Note: the PDK is modified. The flow below ran on ASAP7 with modified .lib files, in which the cells' delays, pin capacitances and power were randomly rescaled. The results are therefore not those of the original ASAP7. The other PDK files (.lef, .gds, wire RC) are unchanged.

<file path="src/rtl/id_ex_stage.sv">
// ID/EX pipeline stage: a two-entry (main + skid) buffer of decoded ALU ops.
// Operands are forwarded when an op is captured, refreshed from the forward
// buses on every cycle it is held, and forwarded once more on the way out.
module id_ex_stage #(
   parameter int DATA_W = 32,
   parameter int REG_AW = 5,
   parameter int CTL_W  = 4
) (
   input  logic              clk,
   input  logic              rst,
   input  logic              flush,
   input  logic              in_valid,
   output logic              in_ready,
   input  logic [CTL_W-1:0]  in_ctl,
   input  logic [REG_AW-1:0] in_rs,
   input  logic [REG_AW-1:0] in_rt,
   input  logic [REG_AW-1:0] in_rd,
   input  logic [DATA_W-1:0] in_rs_val,
   input  logic [DATA_W-1:0] in_rt_val,
   input  logic [DATA_W-1:0] in_imm,
   input  logic              in_use_imm,
   input  logic              in_wr,
   input  logic              exm_wr,
   input  logic [REG_AW-1:0] exm_rd,
   input  logic [DATA_W-1:0] exm_data,
   input  logic              mwb_wr,
   input  logic [REG_AW-1:0] mwb_rd,
   input  logic [DATA_W-1:0] mwb_data,
   output logic              out_valid,
   input  logic              out_ready,
   output logic [CTL_W-1:0]  ctl,
   output logic [DATA_W-1:0] data_1,
   output logic [DATA_W-1:0] data_2,
   output logic [REG_AW-1:0] out_rd,
   output logic              out_wr
);

   typedef struct packed {
      logic [CTL_W-1:0]  ctl;
      logic [REG_AW-1:0] rs;
      logic [REG_AW-1:0] rt;
      logic [REG_AW-1:0] rd;
      logic [DATA_W-1:0] rs_val;
      logic [DATA_W-1:0] rt_val;
      logic [DATA_W-1:0] imm;
      logic              use_imm;
      logic              wr;
   } entry_t;

   entry_t main_q, main_d;
   entry_t skid_q, skid_d;
   entry_t in_entry_s;
   logic   main_valid_q, main_valid_d;
   logic   skid_valid_q, skid_valid_d;
   logic   in_ready_q, in_ready_d;
   logic   in_xfer_s, out_xfer_s;

   // Register 0 is hardwired, so it is never forwarded; EX/MEM is newer than MEM/WB.
   function automatic logic [DATA_W-1:0] fwd(input logic [REG_AW-1:0] idx,
                                             input logic [DATA_W-1:0] val);
      logic [DATA_W-1:0] r;
      if (idx == {REG_AW{1'b0}}) begin
         r = val;
      end else if (exm_wr && (exm_rd == idx)) begin
         r = exm_data;
      end else if (mwb_wr && (mwb_rd == idx)) begin
         r = mwb_data;
      end else begin
         r = val;
      end
      return r;
   endfunction

   // A held entry re-forwards its stored operands so it cannot miss a writeback.
   function automatic entry_t refresh(input entry_t e);
      entry_t r;
      r        = e;
      r.rs_val = fwd(e.rs, e.rs_val);
      r.rt_val = fwd(e.rt, e.rt_val);
      return r;
   endfunction

   // Build the incoming entry with operands forwarded at capture time.
   always_comb begin
      in_entry_s         = '0;
      in_entry_s.ctl     = in_ctl;
      in_entry_s.rs      = in_rs;
      in_entry_s.rt      = in_rt;
      in_entry_s.rd      = in_rd;
      in_entry_s.rs_val  = fwd(in_rs, in_rs_val);
      in_entry_s.rt_val  = fwd(in_rt, in_rt_val);
      in_entry_s.imm     = in_imm;
      in_entry_s.use_imm = in_use_imm;
      in_entry_s.wr      = in_wr;
   end

   // Next-state for the main/skid buffer: EMPTY(00), ONE(10), FULL(11); flush drops all.
   always_comb begin
      in_xfer_s    = in_valid & in_ready_q;
      out_xfer_s   = main_valid_q & out_ready;
      main_valid_d = main_valid_q;
      skid_valid_d = skid_valid_q;
      if (main_valid_q) begin
         main_d = refresh(main_q);
      end else begin
         main_d = main_q;
      end
      if (skid_valid_q) begin
         skid_d = refresh(skid_q);
      end else begin
         skid_d = skid_q;
      end

      if (flush) begin
         main_valid_d = 1'b0;
         skid_valid_d = 1'b0;
      end else begin
         case ({main_valid_q, skid_valid_q})
            2'b00: begin
               if (in_xfer_s) begin
                  main_d       = in_entry_s;
                  main_valid_d = 1'b1;
               end else begin
                  main_valid_d = 1'b0;
               end
            end
            2'b10: begin
               if (in_xfer_s && out_xfer_s) begin
                  main_d = in_entry_s;
               end else if (in_xfer_s) begin
                  skid_d       = in_entry_s;
                  skid_valid_d = 1'b1;
               end else if (out_xfer_s) begin
                  main_valid_d = 1'b0;
               end else begin
                  main_valid_d = 1'b1;
               end
            end
            2'b11: begin
               if (out_xfer_s) begin
                  main_d       = refresh(skid_q);
                  skid_valid_d = 1'b0;
               end else begin
                  skid_valid_d = 1'b1;
               end
            end
            default: begin
               main_valid_d = 1'b0;
               skid_valid_d = 1'b0;
            end
         endcase
      end
      in_ready_d = ~skid_valid_d;
   end

   // State registers; reset clears both entries and their payloads.
   always_ff @(posedge clk) begin
      if (rst) begin
         main_q       <= '0;
         skid_q       <= '0;
         main_valid_q <= 1'b0;
         skid_valid_q <= 1'b0;
         in_ready_q   <= 1'b1;
      end else begin
         main_q       <= main_d;
         skid_q       <= skid_d;
         main_valid_q <= main_valid_d;
         skid_valid_q <= skid_valid_d;
         in_ready_q   <= in_ready_d;
      end
   end

   // ALU-facing outputs from the main entry, with a last forwarding pass.
   always_comb begin
      in_ready  = in_ready_q;
      out_valid = main_valid_q;
      ctl       = main_q.ctl;
      out_rd    = main_q.rd;
      out_wr    = main_q.wr & main_valid_q;
      data_1    = fwd(main_q.rs, main_q.rs_val);
      if (main_q.use_imm) begin
         data_2 = main_q.imm;
      end else begin
         data_2 = fwd(main_q.rt, main_q.rt_val);
      end
   end

endmodule

</file>
<file path="config.mk">
export PLATFORM = asap7
export DESIGN_NAME = id_ex_stage
export DESIGN_NICKNAME = d
export VERILOG_FILES = /design/src/rtl/id_ex_stage.sv
export SDC_FILE = /design/constraint.sdc
export NUM_CORES = 1
export LEC_CHECK = 0
export BUFFER_PORTS_ARGS = -buffer_cell BUFx2_ASAP7_75t_R
export CAP_MARGIN = 20
export CELL_PAD_IN_SITES_DETAIL_PLACEMENT = 1
export CELL_PAD_IN_SITES_GLOBAL_PLACEMENT = 1
export CORE_MARGIN = 1
export CORE_UTILIZATION = 47
export CORNER = TC
export DETAILED_ROUTE_END_ITERATION = 10
export PLACE_DENSITY_LB_ADDON = 0.05
export SYNTH_ARGS = -nofsm -noshare
export SYNTH_HDL_FRONTEND = slang
export SYNTH_SLANG_ARGS = --single-unit
export TC_NLDM_LIB_FILES = /design/modified/asap7sc7p5t_AO_RVT_TT_nldm_211120.lib /design/modified/asap7sc7p5t_INVBUF_RVT_TT_nldm_220122.lib /design/modified/asap7sc7p5t_OA_RVT_TT_nldm_211120.lib /design/modified/asap7sc7p5t_SIMPLE_RVT_TT_nldm_211120.lib /design/modified/asap7sc7p5t_SEQ_RVT_TT_nldm_220123.lib
</file>
<file path="constraint.sdc">
# times in ps, capacitances in fF
create_clock -name clk -period 360 [get_ports clk]
set_input_delay 0 -clock clk [delete_from_list [all_inputs] [get_ports clk]]
set_output_delay 0 -clock clk [all_outputs]
set_load 3 [all_outputs]
</file>
<file path="asap7_excerpts/config.mk">
# From asap7/config.mk (excerpt)
# The design's config.mk overrides what is set with ?=.
export DONT_USE_CELLS          = *x1p*_ASAP7* *xp*_ASAP7*
export DONT_USE_CELLS          += SDF* ICG*
export IO_PLACER_H             ?= M4
export IO_PLACER_V             ?= M5
export PLACE_DENSITY ?= 0.60
export MIN_ROUTING_LAYER       ?= M2
export MIN_CLK_ROUTING_LAYER   ?= M4
export MAX_ROUTING_LAYER       ?= M7
</file>
<file path="asap7_excerpts/tech.lef">
# From asap7/lef/asap7_tech_1x_201209.lef (excerpt)
LAYER M2
  TYPE ROUTING ;
  DIRECTION HORIZONTAL ;
  WIDTH 0.018 ;
  PITCH 0.045 0.036 ;
END M2
LAYER M3
  TYPE ROUTING ;
  DIRECTION VERTICAL ;
  PITCH 0.036 ;
  WIDTH 0.018 ;
END M3
LAYER M4
  TYPE ROUTING ;
  DIRECTION HORIZONTAL ;
  PITCH 0.048 ;
  WIDTH 0.024 ;
END M4
LAYER M5
  TYPE ROUTING ;
  DIRECTION VERTICAL ;
  PITCH 0.048 ;
  WIDTH 0.024 ;
END M5
LAYER M6
  TYPE ROUTING ;
  DIRECTION HORIZONTAL ;
  PITCH 0.064 ;
  WIDTH 0.032 ;
END M6
LAYER M7
  TYPE ROUTING ;
  DIRECTION VERTICAL ;
  PITCH 0.064 ;
  WIDTH 0.032 ;
  TYPE ROUTING ;
  DIRECTION VERTICAL ;
END M7
# From asap7/lef/asap7sc7p5t_28_R_1x_220121a.lef (excerpt)
SITE asap7sc7p5t
  CLASS CORE ;
  SIZE 0.054 BY 0.270 ;
END asap7sc7p5t
</file>
<file path="asap7_excerpts/setRC.tcl">
# From asap7/setRC.tcl (excerpt)
# kohm/um and fF/um, for estimates until the routed wires are extracted.
set_layer_rc -layer M2 -resistance 4.62311E-02 -capacitance 1.84542E-01
set_layer_rc -layer M3 -resistance 3.63251E-02 -capacitance 1.53955E-01
set_layer_rc -layer M4 -resistance 2.03083E-02 -capacitance 1.89434E-01
set_layer_rc -layer M5 -resistance 1.93005E-02 -capacitance 1.71593E-01
set_layer_rc -layer M6 -resistance 1.18619E-02 -capacitance 1.76146E-01
set_layer_rc -layer M7 -resistance 1.25311E-02 -capacitance 1.47030E-01
set_wire_rc -signal -resistance 3.23151E-02 -capacitance 1.73323E-01
set_wire_rc -clock -resistance 5.13971E-02 -capacitance 1.44549E-01
</file>
<file path="asap7_excerpts/modified/cells.lib">
/* modified .lib (not the original values) */
/* An excerpt, not the whole library; the values are the modified ones that the flow read. It holds,
   for a selection of cell families, the type with the most total area after synthesis of the first
   run. Some cells of the worst setup path after layout of the first run are included. Delay tables
   are given for some arcs of that path, cut to the rows and columns near its slews and loads. Of an
   arc's conditions, only those that set its delay on the path are kept. Further tables are
   examples, with their first few index points only. All files have the units and conditions of the
   first. Everything else is left out. */
/* /design/modified/asap7sc7p5t_AO_RVT_TT_nldm_211120.lib (modified) */
library (asap7sc7p5t_AO_RVT_TT_nldm_211120) {
  delay_model : table_lookup;
  capacitive_load_unit (1,ff);
  leakage_power_unit : "1pW";
  time_unit : "1ps";
  voltage_unit : "1V";
  input_threshold_pct_fall : 50;
  input_threshold_pct_rise : 50;
  nom_voltage : 0.7;
  output_threshold_pct_fall : 50;
  output_threshold_pct_rise : 50;
  slew_lower_threshold_pct_fall : 10;
  slew_lower_threshold_pct_rise : 10;
  slew_upper_threshold_pct_fall : 90;
  slew_upper_threshold_pct_rise : 90;
  lu_table_template (delay_template_7x7_x1) {
    variable_1 : input_net_transition;
    variable_2 : total_output_net_capacitance;
  }
  power_lut_template (power_template_7x7_x1) {
    variable_1 : input_transition_time;
    variable_2 : total_output_net_capacitance;
  }
  cell (AO221x1_ASAP7_75t_R) {
    area : 0.1458;
    leakage_power () {
      value : 67.3206;
    }
    pin (Y) {
      direction : output;
      function : "(A1 * A2) + (B1 * B2) + (C)";
      max_capacitance : 46.08;
      timing () {
        related_pin : "B1";
        timing_sense : positive_unate;
        timing_type : combinational;
        when : "(A1 * !A2 * B2 * !C)";
        cell_rise (delay_template_7x7_x1) {
          index_1 ("10, 20, 40");
          index_2 ("0.72, 1.44, 2.88");
          values ( \
            "22.5206, 25.9661, 31.9087", \
            "25.4528, 28.8851, 34.8285", \
            "30.6265, 34.1255, 40.099" \
          );
        }
      }
      internal_power () {
        related_pin : "C";
        when : "(!A1 * !A2 * !B1 * !B2)";
        rise_power (power_template_7x7_x1) {
          index_1 ("5, 10, 20");
          index_2 ("0.72, 1.44, 2.88");
          values ( \
            "0.104966, 0.109186, 0.113149", \
            "0.102444, 0.106483, 0.110724", \
            "0.0975384, 0.100406, 0.103645" \
          );
        }
      }
    }
    pin (A1) {
      direction : input;
      capacitance : 0.604045;
      rise_capacitance : 0.595099;
      fall_capacitance : 0.604045;
    }
    pin (A2) {
      direction : input;
      capacitance : 0.560136;
      rise_capacitance : 0.557302;
      fall_capacitance : 0.560136;
    }
    pin (B1) {
      direction : input;
      capacitance : 0.66283;
      rise_capacitance : 0.662586;
      fall_capacitance : 0.66283;
    }
    pin (B2) {
      direction : input;
      capacitance : 0.620741;
      rise_capacitance : 0.620741;
      fall_capacitance : 0.613638;
    }
    pin (C) {
      direction : input;
      capacitance : 0.616522;
      rise_capacitance : 0.608323;
      fall_capacitance : 0.616522;
    }
  }
  cell (AO32x1_ASAP7_75t_R) {
    area : 0.11664;
    pin (Y) {
      direction : output;
      function : "(A1 * A2 * A3) + (B1 * B2)";
      max_capacitance : 46.08;
      timing () {
        related_pin : "A2";
        timing_sense : positive_unate;
        timing_type : combinational;
        when : "(A1 * A3 * B1 * !B2)";
        cell_rise (delay_template_7x7_x1) {
          index_1 ("40, 80");
          index_2 ("1.44, 2.88");
          values ( \
            "31.4296, 37.459", \
            "37.0206, 43.1697" \
          );
        }
      }
    }
    pin (A1) {
      direction : input;
      capacitance : 0.643071;
      rise_capacitance : 0.638094;
      fall_capacitance : 0.643071;
    }
    pin (A2) {
      direction : input;
      capacitance : 0.533596;
      rise_capacitance : 0.533596;
      fall_capacitance : 0.528873;
    }
    pin (A3) {
      direction : input;
      capacitance : 0.595619;
      rise_capacitance : 0.595619;
      fall_capacitance : 0.590145;
    }
    pin (B1) {
      direction : input;
      capacitance : 0.567105;
      rise_capacitance : 0.567105;
      fall_capacitance : 0.567087;
    }
    pin (B2) {
      direction : input;
      capacitance : 0.51345;
      rise_capacitance : 0.51345;
      fall_capacitance : 0.506207;
    }
  }
}
/* /design/modified/asap7sc7p5t_INVBUF_RVT_TT_nldm_220122.lib (modified) */
library (asap7sc7p5t_INVBUF_RVT_TT_nldm_211120) {
  lu_table_template (delay_template_7x7_x1) {
    variable_1 : input_net_transition;
    variable_2 : total_output_net_capacitance;
  }
  cell (BUFx2_ASAP7_75t_R) {
    area : 0.0729;
    leakage_power () {
      value : 88.6769;
    }
    pin (Y) {
      direction : output;
      function : "A";
      max_capacitance : 92.16;
    }
    pin (A) {
      direction : input;
      capacitance : 0.502222;
      rise_capacitance : 0.502222;
      fall_capacitance : 0.502176;
    }
  }
  cell (BUFx6f_ASAP7_75t_R) {
    area : 0.1458;
    pin (Y) {
      direction : output;
      function : "A";
      max_capacitance : 184.32;
      timing () {
        related_pin : "A";
        timing_sense : positive_unate;
        timing_type : combinational;
        cell_rise (delay_template_7x7_x1) {
          index_1 ("10, 20");
          index_2 ("2.88, 5.76");
          values ( \
            "14.9421, 17.1411", \
            "17.9502, 20.1403" \
          );
        }
      }
    }
    pin (A) {
      direction : input;
      capacitance : 1.1307;
      rise_capacitance : 1.12959;
      fall_capacitance : 1.1307;
    }
  }
  cell (INVx1_ASAP7_75t_R) {
    area : 0.04374;
    leakage_power () {
      value : 35.2996;
    }
    pin (Y) {
      direction : output;
      function : "!A";
      max_capacitance : 46.08;
      timing () {
        related_pin : "A";
        timing_sense : negative_unate;
        timing_type : combinational;
        cell_rise (delay_template_7x7_x1) {
          index_1 ("5, 10, 20");
          index_2 ("0.72, 1.44, 2.88");
          values ( \
            "6.97622, 9.93966, 15.7313", \
            "8.78635, 11.7321, 17.486", \
            "11.7091, 15.4213, 21.3762" \
          );
        }
      }
    }
    pin (A) {
      direction : input;
      capacitance : 0.663323;
      rise_capacitance : 0.663323;
      fall_capacitance : 0.663022;
    }
  }
}
/* /design/modified/asap7sc7p5t_OA_RVT_TT_nldm_211120.lib (modified) */
library (asap7sc7p5t_OA_RVT_TT_nldm_211120) {
  lu_table_template (delay_template_7x7_x1) {
    variable_1 : input_net_transition;
    variable_2 : total_output_net_capacitance;
  }
  power_lut_template (power_template_7x7_x1) {
    variable_1 : input_transition_time;
    variable_2 : total_output_net_capacitance;
  }
  cell (OA211x2_ASAP7_75t_R) {
    area : 0.11664;
    leakage_power () {
      value : 104.574;
    }
    pin (Y) {
      direction : output;
      function : "(A1 * B * C) + (A2 * B * C)";
      max_capacitance : 92.16;
      internal_power () {
        related_pin : "C";
        when : "(!A1 * A2 * B)";
        rise_power (power_template_7x7_x1) {
          index_1 ("5, 10, 20");
          index_2 ("1.44, 2.88");
          values ( \
            "0.215292, 0.222364", \
            "0.213037, 0.220268", \
            "0.211431, 0.218108" \
          );
        }
      }
    }
    pin (A1) {
      direction : input;
      capacitance : 0.47833;
      rise_capacitance : 0.473461;
      fall_capacitance : 0.47833;
    }
    pin (A2) {
      direction : input;
      capacitance : 0.50657;
      rise_capacitance : 0.506318;
      fall_capacitance : 0.50657;
    }
    pin (B) {
      direction : input;
      capacitance : 0.385936;
      rise_capacitance : 0.385936;
      fall_capacitance : 0.379798;
    }
    pin (C) {
      direction : input;
      capacitance : 0.396365;
      rise_capacitance : 0.396365;
      fall_capacitance : 0.387939;
    }
  }
  cell (OA21x2_ASAP7_75t_R) {
    area : 0.10206;
    pin (Y) {
      direction : output;
      function : "(A1 * B) + (A2 * B)";
      max_capacitance : 92.16;
      timing () {
        related_pin : "B";
        timing_sense : positive_unate;
        timing_type : combinational;
        when : "(A1 * !A2)";
        cell_rise (delay_template_7x7_x1) {
          index_1 ("10, 20, 40");
          index_2 ("1.44, 2.88, 5.76");
          values ( \
            "18.5843, 21.5619, 26.7402", \
            "20.4382, 23.411, 28.58", \
            "23.7291, 26.738, 31.9522" \
          );
        }
      }
    }
    pin (A1) {
      direction : input;
      capacitance : 0.54359;
      rise_capacitance : 0.536202;
      fall_capacitance : 0.54359;
    }
    pin (A2) {
      direction : input;
      capacitance : 0.573193;
      rise_capacitance : 0.572246;
      fall_capacitance : 0.573193;
    }
    pin (B) {
      direction : input;
      capacitance : 0.561201;
      rise_capacitance : 0.561201;
      fall_capacitance : 0.553809;
    }
  }
}
/* /design/modified/asap7sc7p5t_SIMPLE_RVT_TT_nldm_211120.lib (modified) */
library (asap7sc7p5t_SIMPLE_RVT_TT_nldm_211120) {
  lu_table_template (delay_template_7x7_x1) {
    variable_1 : input_net_transition;
    variable_2 : total_output_net_capacitance;
  }
  cell (AND3x1_ASAP7_75t_R) {
    area : 0.08748;
    leakage_power () {
      value : 49.3724;
    }
    pin (Y) {
      direction : output;
      function : "(A * B * C)";
      max_capacitance : 46.08;
    }
    pin (A) {
      direction : input;
      capacitance : 0.631038;
      rise_capacitance : 0.630339;
      fall_capacitance : 0.631038;
    }
    pin (B) {
      direction : input;
      capacitance : 0.591726;
      rise_capacitance : 0.591726;
      fall_capacitance : 0.578978;
    }
    pin (C) {
      direction : input;
      capacitance : 0.59095;
      rise_capacitance : 0.59095;
      fall_capacitance : 0.577026;
    }
  }
  cell (AND4x2_ASAP7_75t_R) {
    area : 0.11664;
    pin (Y) {
      direction : output;
      function : "(A * B * C * D)";
      max_capacitance : 92.16;
      timing () {
        related_pin : "C";
        timing_sense : positive_unate;
        timing_type : combinational;
        cell_rise (delay_template_7x7_x1) {
          index_1 ("5, 10, 20");
          index_2 ("1.44, 2.88, 5.76, 11.52");
          values ( \
            "28.2996, 32.0944, 38.2371, 48.667", \
            "29.1666, 32.9489, 39.0905, 49.5194", \
            "30.6306, 34.4212, 40.5772, 50.9962" \
          );
        }
      }
    }
    pin (A) {
      direction : input;
      capacitance : 0.635689;
      rise_capacitance : 0.634653;
      fall_capacitance : 0.635689;
    }
    pin (B) {
      direction : input;
      capacitance : 0.589736;
      rise_capacitance : 0.589736;
      fall_capacitance : 0.578038;
    }
    pin (C) {
      direction : input;
      capacitance : 0.587091;
      rise_capacitance : 0.587091;
      fall_capacitance : 0.573984;
    }
    pin (D) {
      direction : input;
      capacitance : 0.605423;
      rise_capacitance : 0.605423;
      fall_capacitance : 0.591847;
    }
  }
  cell (NAND2x1_ASAP7_75t_R) {
    area : 0.08748;
    leakage_power () {
      value : 36.4942;
    }
    pin (Y) {
      direction : output;
      function : "(!A) + (!B)";
      max_capacitance : 46.08;
      timing () {
        related_pin : "A";
        timing_sense : negative_unate;
        timing_type : combinational;
        cell_rise (delay_template_7x7_x1) {
          index_1 ("5, 10, 20");
          index_2 ("0.72, 1.44");
          values ( \
            "8.50922, 10.9399", \
            "9.91585, 12.4263", \
            "12.9156, 15.3787" \
          );
        }
      }
    }
    pin (A) {
      direction : input;
      capacitance : 0.930772;
      rise_capacitance : 0.930772;
      fall_capacitance : 0.896733;
    }
    pin (B) {
      direction : input;
      capacitance : 0.930911;
      rise_capacitance : 0.929512;
      fall_capacitance : 0.930911;
    }
  }
  cell (NOR2x1_ASAP7_75t_R) {
    area : 0.08748;
    leakage_power () {
      value : 51.6996;
    }
    pin (Y) {
      direction : output;
      function : "(!A * !B)";
      max_capacitance : 46.08;
      timing () {
        related_pin : "A";
        timing_sense : negative_unate;
        timing_type : combinational;
        cell_rise (delay_template_7x7_x1) {
          index_1 ("5, 10");
          index_2 ("0.72, 1.44, 2.88");
          values ( \
            "8.35653, 10.8827, 15.8593", \
            "9.71036, 12.2565, 17.2589" \
          );
        }
      }
    }
    pin (A) {
      direction : input;
      capacitance : 0.921251;
      rise_capacitance : 0.886644;
      fall_capacitance : 0.921251;
    }
    pin (B) {
      direction : input;
      capacitance : 0.935806;
      rise_capacitance : 0.935806;
      fall_capacitance : 0.933533;
    }
  }
  cell (OR5x1_ASAP7_75t_R) {
    area : 0.11664;
    leakage_power () {
      value : 47.6297;
    }
    pin (Y) {
      direction : output;
      function : "(A) + (B) + (C) + (D) + (E)";
      max_capacitance : 46.08;
      timing () {
        related_pin : "A";
        timing_sense : positive_unate;
        timing_type : combinational;
        cell_rise (delay_template_7x7_x1) {
          index_1 ("5, 10, 20");
          index_2 ("0.72, 1.44");
          values ( \
            "11.0827, 13.2513", \
            "12.2428, 14.3943", \
            "14.4603, 16.5956" \
          );
        }
      }
    }
    pin (A) {
      direction : input;
      capacitance : 0.501161;
      rise_capacitance : 0.501161;
      fall_capacitance : 0.499838;
    }
    pin (B) {
      direction : input;
      capacitance : 0.455577;
      rise_capacitance : 0.444411;
      fall_capacitance : 0.455577;
    }
    pin (C) {
      direction : input;
      capacitance : 0.453966;
      rise_capacitance : 0.44248;
      fall_capacitance : 0.453966;
    }
    pin (D) {
      direction : input;
      capacitance : 0.454577;
      rise_capacitance : 0.44333;
      fall_capacitance : 0.454577;
    }
    pin (E) {
      direction : input;
      capacitance : 0.490766;
      rise_capacitance : 0.478704;
      fall_capacitance : 0.490766;
    }
  }
  cell (XOR2x2_ASAP7_75t_R) {
    area : 0.16038;
    leakage_power () {
      value : 129.219;
    }
    pin (Y) {
      direction : output;
      function : "(A * !B) + (!A * B)";
      max_capacitance : 92.16;
      timing () {
        related_pin : "A";
        timing_sense : negative_unate;
        timing_type : combinational;
        when : "B";
        cell_rise (delay_template_7x7_x1) {
          index_1 ("20, 40");
          index_2 ("1.44, 2.88");
          values ( \
            "34.4603, 37.9611", \
            "39.279, 42.8148" \
          );
        }
      }
    }
    pin (A) {
      direction : input;
      capacitance : 0.976087;
      rise_capacitance : 0.889496;
      fall_capacitance : 0.976087;
    }
    pin (B) {
      direction : input;
      capacitance : 1.03035;
      rise_capacitance : 1.03035;
      fall_capacitance : 1.0222;
    }
  }
}
/* /design/modified/asap7sc7p5t_SEQ_RVT_TT_nldm_220123.lib (modified) */
library (asap7sc7p5t_SEQ_RVT_TT_nldm_220123) {
  lu_table_template (delay_template_7x7) {
    variable_1 : input_net_transition;
    variable_2 : total_output_net_capacitance;
  }
  power_lut_template (passive_power_template_7x1) {
    variable_1 : input_transition_time;
  }
  cell (DFFHQNx1_ASAP7_75t_R) {
    area : 0.2916;
    leakage_power () {
      value : 170.005;
    }
    pin (QN) {
      direction : output;
      function : "IQN";
      max_capacitance : 46.08;
      timing () {
        related_pin : "CLK";
        timing_sense : non_unate;
        timing_type : rising_edge;
        cell_fall (delay_template_7x7) {
          index_1 ("5, 10, 20");
          index_2 ("1.44, 2.88, 5.76");
          values ( \
            "44.5536, 51.8715, 62.8067", \
            "46.0825, 53.4011, 64.3366", \
            "48.9627, 56.2798, 67.218" \
          );
        }
      }
    }
    pin (CLK) {
      direction : input;
      capacitance : 0.536452;
      rise_capacitance : 0.536148;
      fall_capacitance : 0.536452;
      internal_power () {
        when : "(!D * !QN)";
        fall_power (passive_power_template_7x1) {
          index_1 ("5, 10");
          values ( \
            "0.550884, 0.547589" \
          );
        }
      }
    }
    pin (D) {
      direction : input;
      capacitance : 0.631469;
      rise_capacitance : 0.631469;
      fall_capacitance : 0.627948;
    }
    ff (IQN,IQNN) {
      clocked_on : "CLK";
      next_state : "!D";
    }
  }
}
</file>
(results with the modified .lib)
# Cells and area after synthesis of the first run, for the excerpt's cell types

Cells by type:

| cell                          | number | total area (um^2) |
|---|---|---|
| DFFHQNx1                      | 237    | 69.109 |
| OA211x2                       | 179    | 20.879 |
| AO221x1                       | 131    | 19.100 |
| BUFx2                         | 217    | 15.819 |
| AO32x1                        | 97     | 11.314 |
| INVx1                         | 214    | 9.360 |
| NOR2x1                        | 107    | 9.360 |
| NAND2x1                       | 86     | 7.523 |
| AND3x1                        | 76     | 6.648 |
| OA21x2                        | 64     | 6.532 |
| OR5x1                         | 32     | 3.732 |
| XOR2x2                        | 20     | 3.208 |
| BUFx6f                        | 21     | 3.062 |
| AND4x2                        | 2      | 0.233 |
| types not in the excerpt (32) | 664    | 84.724 |
| all cells                     | 2147   | 270.605 |

# Worst setup path after layout of the first run, arc by arc

Loads are pin plus wire capacitance. Wire resistance can move a delay away from a plain table lookup.

Kind: register -> output
Clock arrival at the launching flip-flop: 83.4 ps

Arc by arc:

| cell     | pins      | edge in and out | input wire delay (ps) | slew at the input (ps) | fanout | load (fF) | cell delay (ps) | arrival at the output (ps) |
|---|---|---|---|---|---|---|---|---|
| DFFHQNx1 | CLK to QN | rise to fall    | 0.0                   | 15.5                   | 3      | 3.36      | 56.7            | 140.2 |
| XOR2x2   | A to Y    | fall to rise    | 0.2                   | 34.1                   | 1      | 0.77      | 36.2            | 176.5 |
| AND4x2   | C to Y    | rise to rise    | 0.1                   | 9.7                    | 3      | 4.21      | 35.5            | 212.1 |
| BUFx10   | A to Y    | rise to rise    | 0.6                   | 24.3                   | 32     | 28.89     | 26.4            | 239.1 |
| AO32x1   | A2 to Y   | rise to rise    | 21.3                  | 72.1                   | 2      | 2.08      | 38.5            | 299.0 |
| AO221x1  | B1 to Y   | rise to rise    | 0.3                   | 24.1                   | 1      | 2.08      | 32.4            | 331.7 |
| OA21x2   | B to Y    | rise to rise    | 0.7                   | 24.8                   | 1      | 1.25      | 20.8            | 353.1 |
| BUFx6f   | A to Y    | rise to rise    | 0.1                   | 10.6                   | 1      | 3.17      | 15.2            | 368.5 |

Arrival: 368.8 ps
Data required time: 360.0 ps
Setup slack: -8.8 ps

(results with the modified .lib)
==> results.yml, run 1 <==
outcome:
  outcome: "complete, but fails checks"
  violations: "negative setup slack"
synth:
  synth_top_flop_cell: "DFFHQNx1"
  seq_area_frac_synth_pct: 25.5
  synth_cell_type_count: 46
  synth_compound_area_share_pct: 45.6
  synth_comb_area_leader: "compound AO/OA/AOI/OAI gates"
  avgSynthCellArea_um2: 0.126
  yosysWarnings: 1
  synth-seq-cells: 237
  synthCells: 2147
  synth_area_um2: 271
  async_flop_share_pct: 0
  synthAdderAreaFrac_pct: 0
  synthXorXnorAreaFrac_pct: 2.28
  synth_nets: 2345
  synthSimpleGateAreaFrac_pct: 14.1
clock_network:
  htreeDepth: 1
  cts_tree: "built"
  ctsRootBufferMaster: "BUFx8"
  clock_sinks: 237
  clk_pin_slew_ps: 15
  cts-buffers-inserted: 18
  clk_path_buf_depth: 3
  insertion_delay_ps: 83
power_and_ir_drop:
  powerDensity_nw_per_um2: 6940
  p_leak_nw: 213
  irDropWorstVdd_v: 0.00349
die:
  core_area_um2: 568
  die_height_um: 26.0
  dieArea_um2: 676
  rows: 88
  pin_count: 274
  initial_core_util_pct: 47.6
  die_w_um: 26.0
drt:
  routed-wl-m4_um: 1420
  routedWlPerCell_um: 3.45
  dr.pass1.iters: 4
  vias: 27284
  drt.antenna.violating_nets: 0
  viasPerCell: 9.07
  wl_m2_um: 3400
  totalWireLength_um: 10400
  wl_m3_um: 5200
  drt_drc_violations_left: 0
  initialDrtViolationCount: 757
layout:
  ff_latch_area_um2: 69.1
  diodes: 0
  multiInputGateArea_um2: 169
  syn_to_final_growth_pct: 24.2
  nNetsFinal: 3019
  fillCellCount: 4314
  drive_gt1_share_pct: 51.3
  final_cells: 3009
placed_design:
  placed_cells: 2377
  dpl.hpwl_um: 6300
  gp_congestion: 0.600
  numPortBuffers: 273
setup_path:
  arrival_ps: 369
  critPathKind: "reg -> out"
  start_kind: "flop"
  required_ps: 360
  path_max_fanout: 32
  worst_setup_path_end_kind: "output pin"
global_route:
  grt_max_degree: 134
  grt_pass1_vias: 24159
  grt_overflow: 0
  grt_use_total_pct: 17.2
  grt_pass1_wl_um: 14500
sta:
  rsz0062_at_grt: "yes"
  min_period_over_period_pct: 102
  drv_slew: 0
  tns_ps: -98.5
  max_freq_ghz: 2.71
  relSlewSlack_pct: 29.9
  worstMarginPinSlew_ps: 224
  finalSetupViolations: 34
  finalHoldViolations: 0
  skew_ps: 8.15
  worst_slack_ps: -8.80
  fin_crit_ps: 369
run:
  maxCapViolations: 0
hold_path:
  worstHoldPathType: "in -> reg"
## area by class of cell
class,instances,area share [%]
Clock buffer,26,1.93
Clock inverter,6,0.347
Inverter,217,2.85
Multi-Input combinational cell,1409,50.4
Sequential cell,237,20.6
Tap cell,176,1.53
Timing Repair Buffer,938,22.4
## per-layer routing
metal  GRT usage (%)  share of wire, %
M4              4.57                14
M5              3.49               3.3
M6                 0                 0
M2              38.6                33
M3              36.4                50
M7                 0                 0
## power breakdown
group	switching, mW	internal [mW]
sequential	0.0178	0.792
combinational	0.347	0.353
clock	0.358	0.464
total	0.724	1.61
## synthesized netlist by cell type, types with 4 or more instances
master | number | area [um2]
AND2x2 | 19 | 1.66
DFFHQNx1 | 237 | 69.1
OA22x2 | 21 | 3.06
INVx1 | 214 | 9.36
NAND2x2 | 4 | 0.583
OR4x1 | 8 | 0.816
AOI211x1 | 42 | 7.35
XOR2x2 | 20 | 3.21
OA21x2 | 64 | 6.53
AND3x1 | 76 | 6.65
BUFx6f | 21 | 3.06
OA211x2 | 179 | 20.9
AOI21x1 | 24 | 2.80
OR2x2 | 19 | 1.66
AOI22x1 | 8 | 1.17
OAI22x1 | 87 | 12.7
XOR2x1 | 6 | 1.05
OA31x2 | 41 | 8.97
NAND2x1 | 86 | 7.52
NOR2x1 | 107 | 9.36
OR3x1 | 34 | 2.97
AND5x2 | 6 | 1.75
OAI21x1 | 7 | 0.816
AND5x1 | 5 | 0.583
BUFx4f | 8 | 0.933
OA221x2 | 19 | 4.43
AO22x1 | 5 | 0.656
OR5x1 | 32 | 3.73
AO21x1 | 189 | 16.5
AO221x1 | 131 | 19.1
AO222x2 | 21 | 3.67
AO32x1 | 97 | 11.3
BUFx3 | 37 | 3.24
XNOR2x2 | 12 | 1.92
BUFx2 | 217 | 15.8
AO21x2 | 21 | 2.14
## sequential cells by signal (all words and copies together), names as in the netlist
signal and cells:
skid_q 117, main_q 108, out_rd 5, ctl 4
in_ready 1, out_valid 1, skid_valid_q 1
## cell usage in the layout (no fill, tap or decap), types with 85 or more instances in the layout
master	n
AO21x1	189
AO221x1	131
AO32x1	97
BUFx2	754
BUFx3	118
DFFHQNx1	236
INVx1	211
NAND2x1	85
NOR2x1	96
OA211x2	180
OAI22x1	87
## critical path, stage by stage, from the launching register on
cell and delay [ps]:
DFFHQNx1 57, XOR2x2 36, AND4x2 35, BUFx10 26
AO32x1 39, AO221x1 32, OA21x2 21, BUFx6f 15
## per-stage QoR
stage                     hold slack, ps  cell area (um2)  total power, mW  utilization (%)  worst slack [ps]
after detailed placement            29.0              279             1.38             49.0              28.8
final                               2.61              336             2.33             59.2             -8.80
after global placement              29.6              279             1.37             49.0              35.0
after CTS                          -34.6              328             2.29             57.7             -7.74
after global routing              0.0118              336             2.37             59.2             -14.8
after floorplan                     7.30              271             1.25                -              78.2
## logic make-up (layout without fill, tap and decap cells)
group / Yosys count / after routing
AO/OA/AOI/OAI: 963 / 964
buffers and inverters: 506 / 1187
XOR/XNOR: 38 / 38
flip-flops: 237 / 237
AND/OR/NAND/NOR: 403 / 407
## path summary, 6_finish.rpt
path                 from    endpoint  slack, ps  depth (start not counted)
min          in_rs_val[2]  main_q[68]          3                          7
min reg2reg    main_q[89]  main_q[89]         64                          2
max           main_q[107]  data_2[21]         -9                          7
max reg2reg   skid_q[111]  skid_q[81]         14                          8
## what timing repair did
item,CTS,global route
resized for setup,89,77
hold buffers,489,55
setup buffers,25,20
pin swaps,27,32
cloned,7,5
endpoints found under the hold margin,237,79
endpoints found under the setup margin,60,74
Note: power is estimated with default switching activity, not from simulation.
==> inputs of run 2 (changes only) <==
TNS_END_PERCENT = 5   (was default)
(results with the modified .lib)
==> results.yml, run 2 (synthesis results as in run 1) <==
outcome:
  outcome: "complete, but fails checks"
  violations: "negative setup slack"
die:
  pin_count: 274
  initial_core_util_pct: 47.6
  dieArea_um2: 676
  die_w_um: 26.0
  core_area_um2: 568
  rows: 88
  die_height_um: 26.0
drt:
  totalWireLength_um: 10100
  initialDrtViolationCount: 637
  wl_m2_um: 3300
  dr.pass1.iters: 6
  vias: 26879
  drt.antenna.violating_nets: 0
  drt_drc_violations_left: 0
  wl_m3_um: 5020
  viasPerCell: 9.03
  routedWlPerCell_um: 3.40
  routed-wl-m4_um: 1460
setup_path:
  rr_startpoint: "skid_q[111]"
  critPathKind: "reg -> out"
  worst_setup_path_end_kind: "output pin"
  r2r_slack_ps: 3
  start_kind: "flop"
  r2r-end: "skid_q[79]"
  required_ps: 360
  path_max_fanout: 19
  ff2ff_path_depth: 8
  arrival_ps: 366
sta:
  min_period_over_period_pct: 102
  worstMarginPinSlew_ps: 226
  holdWs_ps: 1.19
  worst_slack_ps: -5.77
  drv_slew: 0
  fin_crit_ps: 366
  finalHoldViolations: 0
  max_freq_ghz: 2.73
  relSlewSlack_pct: 29.5
  finalSetupViolations: 30
  rsz0062_at_grt: "yes"
  skew_ps: 9.13
layout:
  syn_to_final_growth_pct: 22.5
  final_util_pct: 58.3
  fillCellCount: 4267
  largest-register: "skid_q"
  drive_gt1_share_pct: 50.4
  largest_reg_flops: 117
  final_common_cell: "BUFx2"
  nNetsFinal: 2987
  layout_common_cells: "BUFx2, DFFHQNx1, INVx1"
  diodes: 0
clock_network:
  clock_sinks: 237
  clk_path_buf_depth: 3
  htreeDepth: 1
  cts_tree: "built"
  insertion_delay_ps: 84
  ctsRootBufferMaster: "BUFx8"
  cts-buffers-inserted: 18
  clk_pin_slew_ps: 14
power_and_ir_drop:
  switchingPower_uw: 718
  powerDensity_nw_per_um2: 6990
  share_comb_of_total_power_pct: 29.6
  clkPwrFrac_pct: 35.5
  netSwitchingFraction_pct: 31.0
  intPower_mw: 1.60
  irDropWorstVdd_v: 0.00348
  seq_power_share_pct: 34.9
  p_leak_nw: 206
  power_mw: 2.32
global_route:
  grt_use_total_pct: 16.9
  grt_pass1_wl_um: 14300
  grt_max_degree: 134
  grt_pass1_vias: 24091
  grt_overflow: 0
hold_path:
  hold_end: "main_q[84]"
  holdPathStages: 4
  worstHoldPathType: "in -> reg"
  hold_start: "mwb_data[18]"
placed_design:
  dpl.hpwl_um: 6300
  gp_congestion: 0.600
  numPortBuffers: 273
  post-place-ws_ps: 28.8
run:
  maxCapViolations: 0
run 2: cell types whose count changed in the layout (fill, tap and decap cells not counted), sizes merged:
| cell | delta |
|---|---|
| OA211 | -1 |
| NAND2 | -1 |
| AND2 | -1 |
| BUF | -29 |
run 2: worst max path at each step:
stage,slack [ps],startpoint,end
3_3_place_gp,35,skid_q[111],main_q[91]
3_5_place_dp,29,skid_q[111],main_q[91]
6_report,-6,main_q[109],data_1[30]
4_1_cts,-13,main_q[107],data_2[20]
2_1_floorplan,78,skid_q[105],main_q[48]
5_1_grt,-14,main_q[108],data_1[29]
run 2: timing repair:
item / in CTS / in global routing
pin swaps: 43 / 16
hold endpoints to repair: 237 / 91
endpoints found under the setup margin: 60 / 69
hold buffers: 483 / 71
resized for setup: 88 / 34
cloned: 0 / 2
setup buffers: 3 / 9
run 2: through the flow:
step | std cells | setup TNS [ps] | cell area, um2
after floorplan | 2147 | 0 | 271
after detailed placement | 2377 | 0 | 279
after CTS | 2895 | -191 | 324
final | 2977 | -78.1 | 331
after global placement | 2377 | 0 | 279
after global routing | 2977 | -517 | 331
run 2: critical path, cell delays in order (launching register included):
cell and delay [ps]:
DFFHQNx2 62, AO22x1 30, OR5x1 31, OA211x2 42
BUFx12f 28, AO32x1 38, AO21x1 25, BUFx3 21
run 2: layout make-up:
cell class	count	area (um2)	share of cell area, %
clock buffers	26	6.50	1.96
clock inverters	6	1.17	0.352
inverters	217	9.59	2.89
multi-input cells	1406	168	50.7
flip-flops and latches	237	69.2	20.9
well taps	176	5.13	1.55
repair buffers	909	71.7	21.6
run 2: power by group through the flow:
| stage | Clock, mW | Combinational (mW) | Sequential, mW |
|---|---|---|---|
| after floorplan | 0 | 0.418 | 0.830 |
| after global placement | 0 | 0.540 | 0.832 |
| after detailed placement | 0 | 0.542 | 0.833 |
| after CTS | 0.820 | 0.651 | 0.811 |
| after global routing | 0.845 | 0.704 | 0.809 |
| final | 0.824 | 0.686 | 0.809 |
run 2: per-layer routing:
| metal | global-route usage, % | share of wire (%) |
|---|---|---|
| M4 | 4.76 | 14 |
| M3 | 35.6 | 50 |
| M7 | 0.116 | 0.020 |
| M6 | 0 | 0.049 |
| M2 | 38.0 | 33 |
| M5 | 3.42 | 3.3 |
==> inputs of run 3 (changes only) <==
RECOVER_POWER = 100   (was default)
(results with the modified .lib)
==> results.yml, run 3 (synthesis results as in run 1) <==
outcome:
  outcome: "complete, but fails checks"
  violations: "negative setup slack"
hold_path:
  worstHoldPathType: "in -> reg"
  holdPathStages: 5
die:
  die_height_um: 26.0
  pin_count: 274
  core_area_um2: 568
  dieArea_um2: 676
  die_w_um: 26.0
  initial_core_util_pct: 47.6
  rows: 88
drt:
  viasPerCell: 9.11
  initialDrtViolationCount: 680
  vias: 27126
  totalWireLength_um: 10100
  routedWlPerCell_um: 3.41
  wl_m2_um: 3330
  dr.pass1.iters: 5
  wl_m3_um: 5070
  drt_drc_violations_left: 0
  routed-wl-m4_um: 1410
  drt.antenna.violating_nets: 0
  top_layer: "M7"
setup_path:
  worst_setup_path_end_kind: "output pin"
  crit_path_frequent_cell: "BUFx6f"
  start_kind: "flop"
  path_max_fanout: 32
  critPathKind: "reg -> out"
  required_ps: 360
  arrival_ps: 366
  r2r_slack_ps: -5
  critical_path.max_stage_delay_ps: 57
  crit_chain: "XOR2x2 -> AND4x2 -> BUFx6f -> AO32x1 -> AO221x1 -> OA21x2 -> BUFx6f"
  slowest_stage: "DFFHQNx1"
  ff2ff_path_depth: 7
placed_design:
  gp_congestion: 0.600
  numPortBuffers: 273
  placed_area_um2: 279
  dpl.hpwl_um: 6300
clock_network:
  ctsRootBufferMaster: "BUFx8"
  insertion_delay_ps: 84
  htreeDepth: 1
  clock_sinks: 237
  cts_tree: "built"
  cts-buffers-inserted: 18
  clk_path_buf_depth: 3
  clk_pin_slew_ps: 16
sta:
  worstMarginPinSlew_ps: 253
  worst_slack_ps: -5.94
  fin_crit_ps: 366
  drv_slew: 0
  min_period_over_period_pct: 102
  skew_ps: 8.80
  finalHoldViolations: 0
  rsz0062_at_grt: "yes"
  max_freq_ghz: 2.73
  finalSetupViolations: 40
  holdWs_ps: 1.16
  relSlewSlack_pct: 21.0
layout:
  nNetsFinal: 2987
  final_area_um2: 331
  syn_to_final_growth_pct: 22.4
  final_common_cell: "BUFx2"
  fillCellCount: 4271
  largest-register: "skid_q"
  drive_gt1_share_pct: 50.3
  diodes: 0
  largest_reg_flops: 117
  layout_common_cells: "BUFx2, DFFHQNx1, INVx1"
power_and_ir_drop:
  p_leak_nw: 205
  powerDensity_nw_per_um2: 7010
  irDropWorstVdd_v: 0.00349
global_route:
  grt_overflow: 0
  grt_pass1_vias: 24091
  grt_use_total_pct: 16.9
  grt_max_degree: 134
  grt_pass1_wl_um: 14300
run:
  maxCapViolations: 0
-- run 3: report_power, final --
group          switching [mW]  internal [mW]
clock network           0.361          0.464
registers              0.0177          0.791
logic                   0.342          0.344
-- run 3: final timing paths --
check | start | to
worst max-delay path | main_q[107] | data_2[22]
worst min-delay path | mwb_data[10] | skid_q[44]
worst max register to register | skid_valid_q | main_q[27]
worst min register to register | main_q[7] | main_q[7]
-- run 3: what timing repair did --
action                                  4_1_cts  5_1_grt
resized for setup                            88       34
endpoints found under the setup margin       60       69
pin swaps                                    43       16
hold endpoints to repair                    237       91
hold buffers                                483       71
cloned                                        0        2
setup buffers                                 3        9
-- run 3: final cells by class --
class	count	area, um2	share of cell area [%]
tap	176	5.13	1.55
multi-input combinational	1406	168	50.8
timing repair buffer	909	71.5	21.6
inverter	217	9.58	2.89
clock inverter	6	1.17	0.352
sequential	237	69.2	20.9
clock buffer	26	6.50	1.96
-- run 3: metal layers --
metal / up-vias / global-route usage (%)
M1: 9404 / -
M2: 14838 / 38.0
M3: 2517 / 35.6
M4: 351 / 4.76
M5: 13 / 3.42
M6: 3 / 0
M7: - / 0.116
-- run 3: per-stage QoR --
| step | total power, mW | instances | TNS, ps | setup slack, ps | utilization [%] |
|---|---|---|---|---|---|
| after CTS | 2.28 | 2895 | -191 | -12.6 | 57.1 |
| after detailed placement | 1.38 | 2377 | 0 | 28.8 | 49.0 |
| after floorplan | 1.25 | 2147 | 0 | 78.2 | - |
| after global routing | 2.36 | 2977 | -532 | -13.9 | 58.3 |
| final | 2.32 | 2977 | -90.9 | -5.94 | 58.3 |
| after global placement | 1.37 | 2377 | 0 | 35.0 | 49.0 |
-- run 3: critical path: cells and delay by family, from the launching register on --
family | cells | cell delay [ps]
flip-flops | 1 | 57
buffers and inverters | 2 | 42
AO/OA/AOI/OAI | 3 | 93
XOR/XNOR | 1 | 37
AND/OR/NAND/NOR | 1 | 33
